**src/rtl/obf_seqctl_pkg.sv**
```systemverilog
// Shared definitions for the obfuscated-sequence controller: default sequence
// index width and the controller state encoding.
package obf_seqctl_pkg;

    // Default width of the substitution index; a sequence holds at most 2**width words.
    localparam int OBF_PPC_WIDTH = 3;

    // IDLE waits for a reference instruction, RUN walks the generator's index.
    typedef enum logic {
        OBF_SEQ_IDLE = 1'b0,
        OBF_SEQ_RUN  = 1'b1
    } seq_state_e;

endpackage

```
**src/rtl/obf_seqctl_if.sv**
```systemverilog
// Bundle of the fetch, generator and decode channels around obf_seqctl.
// The master modport is the controller's view, the slave modport is the
// surrounding pipeline and generator.
interface obf_seqctl_if
    import obf_seqctl_pkg::*;
#(
    parameter int PPC_W = OBF_PPC_WIDTH
);
    logic [31:0]      if_insn;
    logic             if_valid;
    logic             if_ready;

    logic [31:0]      gen_ref;
    logic [PPC_W-1:0] gen_ppc;
    logic [31:0]      gen_insn;
    logic             gen_last;
    logic             gen_skip;

    logic [31:0]      id_insn;
    logic             id_valid;
    logic             id_ready;
    logic [PPC_W-1:0] id_ppc;
    logic             id_last;
    logic             id_skip;

    modport master (
        input  if_insn, if_valid, gen_insn, gen_last, gen_skip, id_ready,
        output if_ready, gen_ref, gen_ppc, id_insn, id_valid, id_ppc, id_last, id_skip
    );

    modport slave (
        output if_insn, if_valid, gen_insn, gen_last, gen_skip, id_ready,
        input  if_ready, gen_ref, gen_ppc, id_insn, id_valid, id_ppc, id_last, id_skip
    );
endinterface

```
**src/rtl/obf_seqctl_slot.sv**
```systemverilog
// One-entry valid/ready output register carrying an obfuscated word and its
// sequence index, last and skip flags toward decode.
module obf_seqctl_slot
    import obf_seqctl_pkg::*;
#(
    parameter int PPC_W = OBF_PPC_WIDTH
) (
    input  logic             clk,
    input  logic             rst_n,
    input  logic             clear_i,
    input  logic             load_i,
    input  logic             ready_i,
    input  logic [31:0]      insn_i,
    input  logic [PPC_W-1:0] ppc_i,
    input  logic             last_i,
    input  logic             skip_i,
    output logic             valid_o,
    output logic [31:0]      insn_o,
    output logic [PPC_W-1:0] ppc_o,
    output logic             last_o,
    output logic             skip_o
);

    logic             valid_q, valid_d;
    logic [31:0]      insn_q, insn_d;
    logic [PPC_W-1:0] ppc_q, ppc_d;
    logic             last_q, last_d;
    logic             skip_q, skip_d;

    // Clear wins, then a new word, then a consumed word empties the slot; payload only moves on load.
    always_comb begin
        valid_d = valid_q;
        insn_d  = insn_q;
        ppc_d   = ppc_q;
        last_d  = last_q;
        skip_d  = skip_q;
        if (clear_i) begin
            valid_d = 1'b0;
        end else if (load_i) begin
            valid_d = 1'b1;
            insn_d  = insn_i;
            ppc_d   = ppc_i;
            last_d  = last_i;
            skip_d  = skip_i;
        end else if (ready_i) begin
            valid_d = 1'b0;
        end
    end

    // Slot registers, cleared to an empty all-zero entry on reset.
    always_ff @(posedge clk or negedge rst_n) begin
        if (!rst_n) begin
            valid_q <= 1'b0;
            insn_q  <= 32'h0;
            ppc_q   <= '0;
            last_q  <= 1'b0;
            skip_q  <= 1'b0;
        end else begin
            valid_q <= valid_d;
            insn_q  <= insn_d;
            ppc_q   <= ppc_d;
            last_q  <= last_d;
            skip_q  <= skip_d;
        end
    end

    assign valid_o = valid_q;
    assign insn_o  = insn_q;
    assign ppc_o   = ppc_q;
    assign last_o  = last_q;
    assign skip_o  = skip_q;

endmodule

```
**src/rtl/obf_seqctl.sv**
```systemverilog
// Obfuscated-sequence controller between fetch and decode. Captures one
// reference instruction, steps the generator's substitution index until the
// generator flags the last word (or the index runs out), and forwards each
// word through a registered output slot.
// Optional feature macro: OBF_SEQCTL_BYPASS_EN adds bypass_i, which sends an
// instruction straight to the slot without running the generator.
module obf_seqctl
    import obf_seqctl_pkg::*;
#(
    parameter int PPC_W = OBF_PPC_WIDTH
) (
    input  logic              clk,
    input  logic              rst_n,
    obf_seqctl_if.master      bus,
    input  logic              flush_i,
`ifdef OBF_SEQCTL_BYPASS_EN
    input  logic              bypass_i,
`endif
    output logic              err_o
);

    seq_state_e       state_q, state_d;
    logic [31:0]      gen_ref_q, gen_ref_d;
    logic [PPC_W-1:0] gen_ppc_q, gen_ppc_d;
    logic             err_q, err_d;

    logic             slot_valid;
    logic             slot_free;
    logic             if_ready;
    logic             accept;
    logic             byp_accept;
    logic             seq_accept;
    logic             seq_load;
    logic             slot_load;
    logic             ovf;
    logic             seq_done;
    logic [31:0]      slot_insn;
    logic [PPC_W-1:0] slot_ppc;
    logic             slot_last;
    logic             slot_skip;

    // State register.
    always_ff @(posedge clk or negedge rst_n) begin
        if (!rst_n) begin
            state_q <= OBF_SEQ_IDLE;
        end else begin
            state_q <= state_d;
        end
    end

    // Next state: flush aborts any sequence; RUN ends once the final word is loaded.
    always_comb begin
        state_d = state_q;
        if (flush_i) begin
            state_d = OBF_SEQ_IDLE;
        end else begin
            case (state_q)
                OBF_SEQ_IDLE: if (seq_accept)          state_d = OBF_SEQ_RUN;
                OBF_SEQ_RUN:  if (seq_load && seq_done) state_d = OBF_SEQ_IDLE;
                default:                               state_d = OBF_SEQ_IDLE;
            endcase
        end
    end

    // Handshake decode: fetch acceptance, slot loading and the overflowing-index condition.
    always_comb begin
        slot_free = ~slot_valid | bus.id_ready;
`ifdef OBF_SEQCTL_BYPASS_EN
        if_ready   = (state_q == OBF_SEQ_IDLE) & ~flush_i & (~bypass_i | slot_free);
        accept     = if_ready & bus.if_valid;
        byp_accept = accept & bypass_i;
`else
        if_ready   = (state_q == OBF_SEQ_IDLE) & ~flush_i;
        accept     = if_ready & bus.if_valid;
        byp_accept = 1'b0;
`endif
        seq_accept = accept & ~byp_accept;
        seq_load   = (state_q == OBF_SEQ_RUN) & ~flush_i & slot_free;
        slot_load  = seq_load | byp_accept;
        ovf        = (gen_ppc_q == {PPC_W{1'b1}}) & ~bus.gen_last;
        seq_done   = bus.gen_last | ovf;
        if (byp_accept) begin
            slot_insn = bus.if_insn;
            slot_ppc  = '0;
            slot_last = 1'b1;
            slot_skip = 1'b0;
        end else begin
            slot_insn = bus.gen_insn;
            slot_ppc  = gen_ppc_q;
            slot_last = seq_done;
            slot_skip = bus.gen_skip;
        end
    end

    // Reference capture, index stepping on each loaded word, and sticky overflow flag.
    always_comb begin
        gen_ref_d = gen_ref_q;
        gen_ppc_d = gen_ppc_q;
        err_d     = err_q;
        if (flush_i) begin
            gen_ppc_d = '0;
        end else if (seq_accept) begin
            gen_ref_d = bus.if_insn;
            gen_ppc_d = '0;
        end else if (seq_load) begin
            gen_ppc_d = seq_done ? '0 : gen_ppc_q + PPC_W'(1);
            if (ovf) begin
                err_d = 1'b1;
            end
        end
    end

    // Generator-facing registers and error flag.
    always_ff @(posedge clk or negedge rst_n) begin
        if (!rst_n) begin
            gen_ref_q <= 32'h0;
            gen_ppc_q <= '0;
            err_q     <= 1'b0;
        end else begin
            gen_ref_q <= gen_ref_d;
            gen_ppc_q <= gen_ppc_d;
            err_q     <= err_d;
        end
    end

    obf_seqctl_slot #(
        .PPC_W   (PPC_W)
    ) u_slot (
        .clk     (clk),
        .rst_n   (rst_n),
        .clear_i (flush_i),
        .load_i  (slot_load),
        .ready_i (bus.id_ready),
        .insn_i  (slot_insn),
        .ppc_i   (slot_ppc),
        .last_i  (slot_last),
        .skip_i  (slot_skip),
        .valid_o (slot_valid),
        .insn_o  (bus.id_insn),
        .ppc_o   (bus.id_ppc),
        .last_o  (bus.id_last),
        .skip_o  (bus.id_skip)
    );

    assign bus.id_valid = slot_valid;
    assign bus.if_ready = if_ready;
    assign bus.gen_ref  = gen_ref_q;
    assign bus.gen_ppc  = gen_ppc_q;
    assign err_o        = err_q;

endmodule

```
**src/flat_wrapper.sv**
```systemverilog
// flat-port wrapper written by rule: the top's interface ports become plain ports
module obf_seqctl_flat import obf_seqctl_pkg::*;
#(
    parameter int PPC_W = OBF_PPC_WIDTH
)
  (clk, rst_n, flush_i, err_o, bus_if_insn, bus_if_valid, bus_gen_insn, bus_gen_last, bus_gen_skip, bus_id_ready, bus_if_ready, bus_gen_ref, bus_gen_ppc, bus_id_insn, bus_id_valid, bus_id_ppc, bus_id_last, bus_id_skip);
  obf_seqctl_if #(.PPC_W(PPC_W)) bus_i ();
  input  logic clk;
  input  logic rst_n;
  input  logic flush_i;
  output logic err_o;
  input wire logic [$bits(bus_i.if_insn)-1:0] bus_if_insn;
  input wire logic [$bits(bus_i.if_valid)-1:0] bus_if_valid;
  input wire logic [$bits(bus_i.gen_insn)-1:0] bus_gen_insn;
  input wire logic [$bits(bus_i.gen_last)-1:0] bus_gen_last;
  input wire logic [$bits(bus_i.gen_skip)-1:0] bus_gen_skip;
  input wire logic [$bits(bus_i.id_ready)-1:0] bus_id_ready;
  output wire logic [$bits(bus_i.if_ready)-1:0] bus_if_ready;
  output wire logic [$bits(bus_i.gen_ref)-1:0] bus_gen_ref;
  output wire logic [$bits(bus_i.gen_ppc)-1:0] bus_gen_ppc;
  output wire logic [$bits(bus_i.id_insn)-1:0] bus_id_insn;
  output wire logic [$bits(bus_i.id_valid)-1:0] bus_id_valid;
  output wire logic [$bits(bus_i.id_ppc)-1:0] bus_id_ppc;
  output wire logic [$bits(bus_i.id_last)-1:0] bus_id_last;
  output wire logic [$bits(bus_i.id_skip)-1:0] bus_id_skip;
  assign bus_i.if_insn = bus_if_insn;
  assign bus_i.if_valid = bus_if_valid;
  assign bus_i.gen_insn = bus_gen_insn;
  assign bus_i.gen_last = bus_gen_last;
  assign bus_i.gen_skip = bus_gen_skip;
  assign bus_i.id_ready = bus_id_ready;
  assign bus_if_ready = bus_i.if_ready;
  assign bus_gen_ref = bus_i.gen_ref;
  assign bus_gen_ppc = bus_i.gen_ppc;
  assign bus_id_insn = bus_i.id_insn;
  assign bus_id_valid = bus_i.id_valid;
  assign bus_id_ppc = bus_i.id_ppc;
  assign bus_id_last = bus_i.id_last;
  assign bus_id_skip = bus_i.id_skip;
  obf_seqctl #(.PPC_W(PPC_W)) u_core (.clk(clk), .rst_n(rst_n), .bus(bus_i), .flush_i(flush_i), .err_o(err_o));
endmodule
```
**config.mk**
```make
export PLATFORM = asap7
export DESIGN_NAME = obf_seqctl_flat
export DESIGN_NICKNAME = d
export VERILOG_FILES = /design/src/rtl/obf_seqctl_pkg.sv /design/src/rtl/obf_seqctl_if.sv /design/src/rtl/obf_seqctl_slot.sv /design/src/rtl/obf_seqctl.sv /design/src/flat_wrapper.sv
export SDC_FILE = /design/constraint.sdc
export NUM_CORES = 1
export LEC_CHECK = 0
export BUFFER_PORTS_ARGS = -buffer_cell BUFx2_ASAP7_75t_R
export CELL_PAD_IN_SITES_DETAIL_PLACEMENT = 1
export CELL_PAD_IN_SITES_GLOBAL_PLACEMENT = 1
export CORE_AREA = 2 2 14.1 14.3
export CORNER = TC
export DETAILED_ROUTE_END_ITERATION = 10
export DIE_AREA = 0 0 16.1 16.3
export GPL_ROUTABILITY_DRIVEN = 0
export MAX_ROUTING_LAYER = M5
export PLACE_DENSITY_LB_ADDON = 0.12
export SYNTH_ARGS = -nofsm -noshare
export SYNTH_HDL_FRONTEND = slang
export SYNTH_HIERARCHICAL = 1
export SYNTH_MINIMUM_KEEP_SIZE = 0
export SYNTH_SLANG_ARGS = --single-unit
```
**constraint.sdc**
```tcl
# times in ps, capacitances in fF
create_clock -name clk -period 220 [get_ports clk]
set_clock_uncertainty 15 [all_clocks]
set_input_delay 11 -clock clk [delete_from_list [all_inputs] [get_ports clk]]
set_output_delay 11 -clock clk [all_outputs]
set_load 5 [all_outputs]
```
Word level (Yosys, flattened, before mapping)
Cells that the tools add are included.
- logic and storage cells: 40
- bits in latches: 0
- output and inout port bits: 75
- memory bits (read-only): 0
- memories kept: 0
- bits in registers: 75
- input port bits: 71
- bits in writable memories: 0
- add/subtract/negate cells: 1
- reductions and logical operators: 6
- shift-type cells: 0
- divide/modulo/power cells: 0
- mux-type cells: 11
- $mul: 0
- order comparisons: 0
- bitwise gates (word level): 12
- eq/ne operators: 1
- operators with widths (kind ; number):
    $mux 3 ; 4
    $mux 1 ; 6
    $reduce_bool 3->1 ; 2
    $and 1x1->1 ; 5
    $not 1->1 ; 5
    $reduce_and 2->1 ; 2
    $reduce_and 4->1 ; 1
    $add 3x1->3 const B ; 1
    $eq 3x3->1 const B ; 1
    $or 1x1->1 ; 2
    $pmux 1 s2 ; 1
    $logic_and 1x1->1 ; 1

Logic depth before layout (Yosys ltp)
Gate-level depths: netlist of the first run.
- word-level depth: 7
- mapped depth: 7
- gate-level depth less buffers: 5

Modules after synthesis
The synthesis of the first run kept the hierarchy.
- modules (own cells, without submodules) (module ; cells an instance ; times used ; sequential area each (µm²) ; area each (µm²)):
    obf_seqctl ; 177 ; 1 ; 14.026 ; 26.069
    obf_seqctl_slot ; 166 ; 1 ; 14.405 ; 25.442

Worst setup path after synthesis of the first run
No wires, ideal clock.
- kind: register to register
- start: register u_core.u_slot.valid_q (netlist: u_core/u_slot/valid_o)
- end: register u_core.u_slot.insn_q[10] (netlist: u_core/u_slot/insn_o[10])
- data required time: 186.1 ps
- data arrival time: 241.9 ps
- setup time: 18.9 ps
- path buffers: 1
- clock period less this slack: 275.8 ps
- stages on the path, launching flop included: 7
- setup slack: -55.8 ps
- path through: DFFASRHQNx1 INVx1 AO21x1 NOR2x1 NAND2x2 BUFx4f AO21x2
- cells in the longest elaborated chain, start to end: 4
- ends and longest elaborated chain (what ; RTL line ; text):
    start: declaration ; obf_seqctl_slot.sv:24 ; logic valid_q, valid_d;
    start signal: assignment ; obf_seqctl_slot.sv:59 ; valid_q <= valid_d;
    $not 1->1 ; obf_seqctl.sv:67 ; slot_free = ~slot_valid | bus.id_ready;
    $or 1x1->1 ; obf_seqctl.sv:67 ;
    $and 1x1->1 ; obf_seqctl.sv:78 ; seq_load = (state_q == OBF_SEQ_RUN) & ~flush_i & slot_free;
    named net u_core.seq_load ; obf_seqctl.sv:33 ; logic seq_load;
    $reduce_and 2->1 (no line) ; -- ;
    end signal: assignment ; obf_seqctl_slot.sv:60 ; insn_q <= insn_d;
    end: declaration ; obf_seqctl_slot.sv:25 ; logic [31:0] insn_q, insn_d;
The timed path passes the listed nets, and every way through them passes these cells.
A chain may end at the register's enable or synchronous reset.

Worst setup path after layout of the first run
- start: register u_core.state_q
- end: register u_core.gen_ref_q[8] (netlist: u_core/bus.gen_ref[8])
- cells in the longest elaborated chain, start to end: 4
- ends and longest elaborated chain (what ; RTL line ; text):
    start: declaration ; obf_seqctl.sv:22 ; seq_state_e state_q, state_d;
    start signal: assignment ; obf_seqctl.sv:47 ; state_q <= state_d;
    $not 1->1 ; obf_seqctl.sv:73 ; if_ready = (state_q == OBF_SEQ_IDLE) & ~flush_i;
    $and 1x1->1 ; obf_seqctl.sv:73 ;
    $and 1x1->1 ; obf_seqctl.sv:74 ; accept = if_ready & bus.if_valid;
    $reduce_and 2->1 (no line) ; -- ;
    end signal: assignment ; obf_seqctl.sv:120 ; gen_ref_q <= gen_ref_d;
    end: declaration ; obf_seqctl.sv:23 ; logic [31:0] gen_ref_q, gen_ref_d;
Every way passes these cells.

==> results of run 1 <==
[cell usage in the layout, fill, tap and decap left out, drive strengths merged]
master and count:
OA211 1, OR4 2, AOI221 1, INV 82
OR2 3, DFFASRHQN 75, BUF 395, AO21 73
NAND2 5, OA21 3, OAI21 2, NOR2 34
AND3 38, AOI21 1, AND2 1, TIEHI 75
OR3 1, AO211 1
[sequential cells by signal, summed over array words and instances, names as in the netlist]
signal                 cells
u_core/err_o               1
u_core/bus.gen_ref        32
u_core/u_slot/last_o       1
u_core/u_slot/skip_o       1
u_core/bus.gen_ppc         3
u_core/state_q             1
u_core/u_slot/ppc_o        3
u_core/u_slot/insn_o      32
u_core/u_slot/valid_o      1
[cell families (layout without fill, tap and decap cells)]
group           after synthesis  in the layout  synth area share, %
compound gates               82             82                16.39
buf+inv                     100            477                13.78
flops                        75             75                55.19
other cells                   2             75               0.1698
simple gates                 84             84                14.46
[worst min path at each step]
| stage | start | slack, ps | endpoint |
|---|---|---|---|
| 4_1_cts | bus_gen_insn[7] | -34 | u_core/u_slot/insn_o[7] |
| 6_report | flush_i | 1 | u_core/u_slot/valid_o |
| 3_5_place_dp | rst_n | 13 | u_core/u_slot/insn_o[24] |
| 3_3_place_gp | rst_n | 13 | u_core/u_slot/insn_o[24] |
| 5_1_grt | bus_gen_insn[5] | -0.09 | u_core/u_slot/insn_o[5] |
| 2_1_floorplan | rst_n | -25 | u_core/bus.gen_ppc[0] |
[tightest hold or removal path: cells and delay by family]
kind | cells | cell delay (ps)
buffers and inverters | 3 | 61
AO/OA/AOI/OAI | 1 | 22
[what timing repair did]
item | 4_1_cts | 5_1_grt
resized for setup | 17 | 13
pin swaps | 7 | 43
setup buffers | 7 | 0
cloned | 3 | 1
hold buffers | 136 | 71
endpoints found under the hold margin | 147 | 69
endpoints found under the setup margin | 76 | 80
[power breakdown]
part           internal (W)  total (W)  switching, W
logic              0.000239   0.000540      0.000301
registers          0.000424   0.000462     0.0000379
clock network      0.000134   0.000269      0.000135
total              0.000796    0.00127      0.000474
[stage by stage]
step / power [W] / instance area [µm²] / util (%) / worst slack [ps] / hold slack [ps]
floorplan: 0.0007934 / 54.97 / - / -32.53 / -25.16
global placement: 0.0009283 / 66.81 / 46.70 / -14.07 / 12.87
detailed placement: 0.0009315 / 66.81 / 46.70 / -16.67 / 12.75
CTS: 0.001246 / 79.80 / 55.78 / -25.35 / -34.45
global route: 0.001316 / 85.88 / 60.03 / -29.51 / -0.08776
finish: 0.001271 / 85.88 / 60.03 / -24.32 / 1.420
[final cells by class]
cell class              instances  area share (%)
clock buffers                  15           1.935
clock inverters                 1         0.08489
inverters                      81           4.278
multi-input cells             166           18.86
flip-flops and latches         75           33.11
well taps                      88           2.988
tie cells                      75           3.820
repair buffers                380           34.92
[per-layer routing]
| layer | up-vias | share of wire (%) |
|---|---|---|
| M1 | 1874 | - |
| M2 | 2639 | 35 |
| M3 | 303 | 49 |
| M4 | 98 | 9.3 |
| M5 | 0 | 6.6 |
| M6 | 0 | 0 |
| M7 | - | 0 |
==> impl_metrics.yaml, run 1 <==
cells_and_area:
  n_fill_cell: 1174
  fin_nets: 859
  drive_gt1_share_pct: 59.90
  seq_area_um2: 28.43
  multi_input_area_um2: 16.20
  areaGrowthSynthToFinish_pct: 66.71
  n_antenna_cell: 0
  stdcell_count: 881
timing:
  rsz0062_at_grt: "yes"
  max_slew_margin_pct: 76.66
  tightest_slew_ps: 74.70
  setup_ws_ps: -24.32
  fmax_mhz: 4093
  setup_viol: 73
  finalHoldViolations: 0
  maxSlewViolCount: 0
  min_period_over_period_pct: 111.1
  tns_ps: -1297
  period_needed_ps: 244.3
routing:
  viasPerCell: 5.578
  drt_wl_total_um: 1750
  wl_m3_um: 855
  detail-route-antenna-nets: 0
  route.detailed.wl_per_inst_um: 1.986
  dr_wl_m4_um: 163
  wl_m2_um: 614
  drt_iter0_markers: 147
  dr.pass1.iters: 4
  num_vias: 4914
  remaining_drc_errors: 0
worst_setup_path:
  cp_slowest_cell: "DFFASRHQNx1"
  endpoint: "u_core/bus.gen_ref[8]"
  ff2ff_setup_slack_ps: -24
  critPathArrivalTime_ps: 276
  critPathBufInv: 3
  end_kind: "flip-flop"
  r2r_start: "u_core/state_q"
  cp.depth: 6
  critPathLaunchType: "flip-flop"
  cp_max_fo: 21
  r2r_end: "u_core/bus.gen_ref[8]"
  ff2ff_path_depth: 6
  critical-path-top-delay-family: "buffers and inverters"
  crit_chain: "BUFx3 > BUFx6f > AND3x4 > BUFx12f > NOR2x1 > AO21x2"
  cp_slowest_stage_delay_ps: 66
  crit_type: "flip-flop to flip-flop"
  crit_required_ps: 251
  worstSetupStartpoint: "u_core/state_q"
die:
  core_area_um2: 143.1
  rows: 44
  die_w_um: 16.10
  ios: 146
  start_util_pct: 36.01
  die_area_um2: 262.4
  die_h_um: 16.30
yosys:
  synthesis.area_um2: 51.51
  synth_area_leader_cell: "DFFASRHQNx1"
  synth_common_cells: "INVx1, DFFASRHQNx1, AO21x2, AND3x1, NOR2x1"
  synth_ff_type: "DFFASRHQNx1"
  synth_area_leaders: "DFFASRHQNx1, AO21x2, INVx1"
  synth-seq-cells: 75
  yosys.area.top_type_share_pct: 55.19
  yosysSeqAreaShare_pct: 55.19
  synthDistinctLibCells: 27
  synthArstFlopShare_pct: 100.0
  yosysMostFrequentCell: "INVx1"
  synth.avg_cell_area_um2: 0.1502
  synthCells: 343
  yosys_warnings: 34
cts:
  clock_latency_ps: 63
  cts_buffers: 9
  cts_sinks: 75
  clockBufferDepth: 2
  cts_tree: "built"
  cts_root_buf: "BUFx4"
  cts.clk_slew.worst_paths_ps: 22
  htreeDepth: 3
run_status:
  outcome: "finished with violations"
  violations: "setup timing"
pwr:
  power_density_mw_per_mm2: 14790
  vdd_drop_max_mv: 3.760
  leakagePower_nw: 66.21
global_routing:
  use_m2_pct: 14.11
  track_usage_pct: 9.393
  overflow: 0
  grt_util_m4_pct: 3.371
  top_usage_layer: "M3"
  grt_pass1_vias: 4669
  grt_max_degree: 42
  grt_use_m3_pct: 14.47
  grt_pass1_wl_um: 2385
hold_path:
  hp-class: "primary input to flip-flop"
  holdPathStages: 4
place:
  dp_cells: 647
  io_buffers: 145
  dp_hpwl_um: 1057
job:
  timing.max_cap.violations: 0
No activity file was read; power rests on OpenSTA's default activity.
==> run 2: changes to the inputs <==
CORE_AREA = 2 2 13.1 15.5   (was 2 2 14.1 14.3)
DIE_AREA = 0 0 15.1 17.5   (was 0 0 16.1 16.3)
==> run 2 against run 1 <==
Compared with the run above:
- the run still ends with setup timing unresolved
- design area grew 2.5%
- combinational power is 3% higher
- hold slack better by 0.52 ps
- count of clock-buffer cells in the layout down 2
- non-clock buffer count is 6 higher
- sequential cell count is the same
- core utilization rose by 0.35 points
- critical path depth up 1
- power up 2.2%
- die area grew 0.69%
- register-to-register slack worse by 4 ps
- cell count grew 1.8%
- critical path type unchanged
==> impl_metrics.yaml, run 2 (same netlist as run 1, synthesis figures left out) <==
run_status:
  outcome: "finished with violations"
  violations: "setup timing"
timing:
  setup_viol: 74
  min_period_over_period_pct: 112.7
  finalHoldViolations: 0
  period_needed_ps: 248.0
  max_slew_margin_pct: 80.26
  rsz0062_at_grt: "yes"
  tightest_slew_ps: 63.18
  setup_ws_ps: -28.02
  maxSlewViolCount: 0
  fmax_mhz: 4032
die:
  die_area_um2: 264.3
  ios: 146
  die_h_um: 17.50
  start_util_pct: 35.34
  die_w_um: 15.10
  core_area_um2: 145.7
  rows: 49
hold_path:
  hp-class: "primary input to flip-flop"
place:
  dp_hpwl_um: 1082
  io_buffers: 145
global_routing:
  grt_pass1_vias: 4714
  grt_max_degree: 27
  overflow: 0
  track_usage_pct: 9.278
  grt_pass1_wl_um: 2398
worst_setup_path:
  cp_slowest_cell: "DFFASRHQNx1"
  crit_chain: "BUFx3 > BUFx6f > AND3x4 > BUFx6f > BUFx12f > NOR2x2 > AO21x2"
  cp_slowest_stage_delay_ps: 66
  critPathArrivalTime_ps: 281
  critical-path-top-delay-family: "buffers and inverters"
  critPathBufInv: 4
  cp_max_fo: 7
  end_kind: "flip-flop"
  crit_type: "flip-flop to flip-flop"
  critPathLaunchType: "flip-flop"
  cpMostUsedCell: "BUFx6f"
  crit_required_ps: 253
pwr:
  power_density_mw_per_mm2: 14760
  vdd_drop_max_mv: 7.283
  power_w: 0.001298
  leakagePower_nw: 69.51
routing:
  detail-route-antenna-nets: 0
  route.detailed.wl_per_inst_um: 2.002
  dr.pass1.iters: 2
  viasPerCell: 5.455
  drt_wl_total_um: 1796
  num_vias: 4893
  remaining_drc_errors: 0
  drt_iter0_markers: 92
cells_and_area:
  final_cell_mix: "BUFx2, INVx1, DFFASRHQNx1, TIEHIx1, AO21x2"
  fin_nets: 865
  n_antenna_cell: 0
  postLayoutCoreUtil_pct: 60.37
  final_common_cell: "BUFx2"
  drive_gt1_share_pct: 61.08
  areaGrowthSynthToFinish_pct: 70.82
cts:
  clockBufferDepth: 2
  cts.clk_slew.worst_paths_ps: 24
  cts_buffers: 9
  cts_sinks: 75
  cts_tree: "built"
  clock_latency_ps: 62
  cts_root_buf: "BUFx4"
  htreeDepth: 3
job:
  timing.max_cap.violations: 0
run 2: cell count changes in the layout (fill, tap and decap cells not counted):
cell and delta:
BUFx8 -2, BUFx10 +2, INVx2 -2, BUFx3 +6
BUFx2 -6, BUFx12f +3, BUFx4 +1, NOR2x1 -7
BUFx16f +1, BUFx4f -1, INVx3 +4, NOR2x2 +7
run 2: tightest hold or removal path, cell delays in order:
cell and delay (ps):
BUFx2 15, BUFx2 17, BUFx2 18, AND3x1 15, AO21x2 19
run 2: cell type report:
type                       instances  area [µm²]
multi-input combinational        166       16.61
timing repair buffer             386       31.32
clock inverter                     3      0.2187
fill                            1206       57.75
clock buffer                      13       1.575
tap                               98       2.858
inverter                          81       3.703
tie                               75       3.281
sequential                        75       28.43
run 2: per-layer routing:
metal  GRT usage [%]  wire, µm  part of all wire [%]  vias to the layer above
M7                 -         0                     0                        -
M6                 -         0                     0                        0
M5             3.483       119                   6.6                        0
M4             3.134       144                   8.0                       97
M3             14.71       934                    52                      246
M2             13.56       597                    33                     2664
M1                 -         -                     -                     1886
run 2: final timing paths:
check,from,to,slack (ps),cells after the start
hold / removal,bus_gen_insn[12],u_core/u_slot/insn_o[12],2,5
setup / recovery,u_core/state_q,u_core/bus.gen_ref[27],-28,7
setup reg to reg,u_core/state_q,u_core/bus.gen_ref[27],-28,7
min in group asynchronous,rst_n,u_core/bus.gen_ppc[1],6,5
max in group asynchronous,rst_n,u_core/bus.gen_ref[14],148,5
hold reg to reg,u_core/err_o,u_core/err_o,43,1
run 2: power breakdown:
part | total [W] | switching (W) | leakage, nW | internal (W)
logic | 0.000554 | 0.000304 | 54.7 | 0.000250
clock network | 0.000281 | 0.000144 | 2.23 | 0.000136
registers | 0.000464 | 0.0000405 | 12.6 | 0.000423
total | 0.00130 | 0.000489 | 69.5 | 0.000810
run 2: what timing repair did:
| item | in CTS | in global routing |
|---|---|---|
| setup buffers | 6 | 4 |
| setup endpoints to repair | 77 | 77 |
| gates resized for setup | 29 | 14 |
| endpoints found under the hold margin | 147 | 59 |
| pin swaps | 22 | 5 |
| cloned | 3 | 2 |
| hold buffers | 139 | 65 |
run 2: stage by stage:
step / instances / setup TNS (ps) / setup slack, ps / hold slack, ps / cell area, µm²
floorplan: 416 / -1085 / -32.53 / -25.16 / 54.97
global placement: 662 / -428.8 / -12.94 / 11.55 / 67.53
detailed placement: 662 / -458.2 / -14.75 / 11.52 / 67.53
CTS: 826 / -1201 / -21.05 / -23.12 / 82.13
global route: 897 / -1771 / -31.04 / 0.2328 / 87.99
finish: 897 / -1440 / -28.02 / 1.940 / 87.99
==> run 3: changes to the inputs <==
CELL_PAD_IN_SITES_DETAIL_PLACEMENT = unset   (was 1)
CELL_PAD_IN_SITES_GLOBAL_PLACEMENT = unset   (was 1)
CORE_AREA = 2 2 11.8 13.9   (was 2 2 13.1 15.5)
DIE_AREA = 0 0 13.8 15.9   (was 0 0 15.1 17.5)
==> run 3 against run 2 <==
Compared with the run above:
- the run still ends with setup timing unresolved
- hold slack better by 0.35 ps
- combinational power down 3%
- register-to-register slack better by 4 ps
- sequential power about the same
- worst setup slack better by 4.3 ps
- sequential share of layout area grew 0.74 points
- critical path depth is 1 lower
- cell count fell by 1.9%
- via count decreased by 2.6%
- critical path type unchanged
==> impl_metrics.yaml, run 3 (same netlist as run 1, synthesis figures left out) <==
run_status:
  outcome: "finished with violations"
  violations: "setup timing"
timing:
  fin_hold_ws_ps: 2.294
  min_period_over_period_pct: 110.8
  setup_ws_ps: -23.74
  period_needed_ps: 243.7
  max_slew_margin_pct: 68.93
  fmax_mhz: 4103
  finalHoldViolations: 0
  rsz0062_at_grt: "yes"
  setup_viol: 74
  tightest_slew_ps: 99.43
  maxSlewViolCount: 0
routing:
  viasPerCell: 5.416
  detail-route-antenna-nets: 0
  route.detailed.wl_per_inst_um: 1.740
  dr.pass1.iters: 3
  drt_iter0_markers: 105
  remaining_drc_errors: 0
  drt_wl_total_um: 1531
  num_vias: 4766
global_routing:
  track_usage_pct: 10.07
  overflow: 0
  grt_pass1_wl_um: 2169
  grt_max_degree: 33
  grt_pass1_vias: 4432
cts:
  clockBufferDepth: 2
  htreeDepth: 3
  cts_buffers: 9
  cts_sinks: 75
  cts_tree: "built"
  cts.clk_slew.worst_paths_ps: 23
  cts_root_buf: "BUFx4"
  clock_latency_ps: 62
worst_setup_path:
  crit_required_ps: 250
  r2r_end: "u_core/bus.gen_ref[7]"
  cp_max_fo: 12
  worstSetupStartpoint: "u_core/state_q"
  end_kind: "flip-flop"
  critPathArrivalTime_ps: 274
  ff2ff_setup_slack_ps: -24
  ff2ff_path_depth: 6
  critPathLaunchType: "flip-flop"
  r2r_start: "u_core/state_q"
  crit_type: "flip-flop to flip-flop"
die:
  die_w_um: 13.80
  die_area_um2: 219.4
  rows: 43
  core_area_um2: 112.8
  die_h_um: 15.90
  start_util_pct: 45.65
  ios: 146
pwr:
  vdd_drop_max_mv: 8.364
  leakagePower_nw: 66.42
  power_density_mw_per_mm2: 14880
  power_w: 0.001280
job:
  timing.max_cap.violations: 0
cells_and_area:
  seq_area_um2: 28.43
  multi_input_area_um2: 16.32
  final_common_cell: "BUFx2"
  n_fill_cell: 558
  final_area_um2: 86.02
  final_cell_mix: "BUFx2, INVx1, DFFASRHQNx1, TIEHIx1, AO21x2"
  fin_nets: 860
  stdcell_count: 880
  n_antenna_cell: 0
  areaGrowthSynthToFinish_pct: 67.00
  drive_gt1_share_pct: 60.20
hold_path:
  holdPathStages: 5
  hp-start: "bus_gen_insn[6]"
  hp-class: "primary input to flip-flop"
  holdPathEnd: "u_core/u_slot/insn_o[6]"
place:
  dp_cells: 650
  place_ws_ps: -12.15
  dp_hpwl_um: 975.8
  io_buffers: 145
  placed_cell_area_um2: 67.01
[run 3: routing by layer]
| metal | GRT usage [%] | wire length (µm) |
|---|---|---|
| M2 | 15.09 | 490 |
| M3 | 15.45 | 741 |
| M4 | 3.482 | 166 |
| M5 | 4.001 | 132 |
| M6 | - | 0 |
| M7 | - | 0 |
[run 3: worst max-delay path by stage]
stage                                     to  depth (start not counted)
floorplan            u_core/u_slot/insn_o[0]                          6
global placement                u_core/err_o                          5
detailed placement  u_core/u_slot/insn_o[27]                          6
CTS                             bus_if_ready                          4
global route        u_core/u_slot/insn_o[30]                          6
finish                 u_core/bus.gen_ref[7]                          6
[run 3: area by class of cell]
type	instances	area share [%]
clock buffers	13	1.915
clock inverters	3	0.2542
inverters	81	4.288
flip-flops and latches	75	33.05
repair buffers	381	34.80
multi-input cells	166	18.97
tie cells	75	3.814
well taps	86	2.915
[run 3: repair_timing]
action,4_1_cts,5_1_grt
pin swaps,2,25
cloned,2,4
setup buffers,2,2
setup endpoints to repair,61,79
hold buffers,136,68
resized for setup,18,21
hold endpoints to repair,114,64
[run 3: worst max-delay path, stage by stage, from the launching register on]
cell and delay (ps):
DFFASRHQNx1 65, BUFx3 28, BUFx6f 19, AND3x4 32, BUFx6f 30, NOR2x1 12, AO21x2 17
[run 3: per-stage QoR]
stage                     TNS (ps)  utilization [%]
after floorplan              -1085                -
after global placement      -317.9            59.38
after detailed placement    -425.9            59.38
final                        -1258            76.23
after CTS                    -1060            70.79
after global routing         -1643            76.23
[run 3: power by group]
group / internal, W / leakage (nW) / switching, W
combinational: 0.000240 / 51.5 / 0.000296
sequential: 0.000424 / 12.6 / 0.0000378
clock: 0.000143 / 2.33 / 0.000139
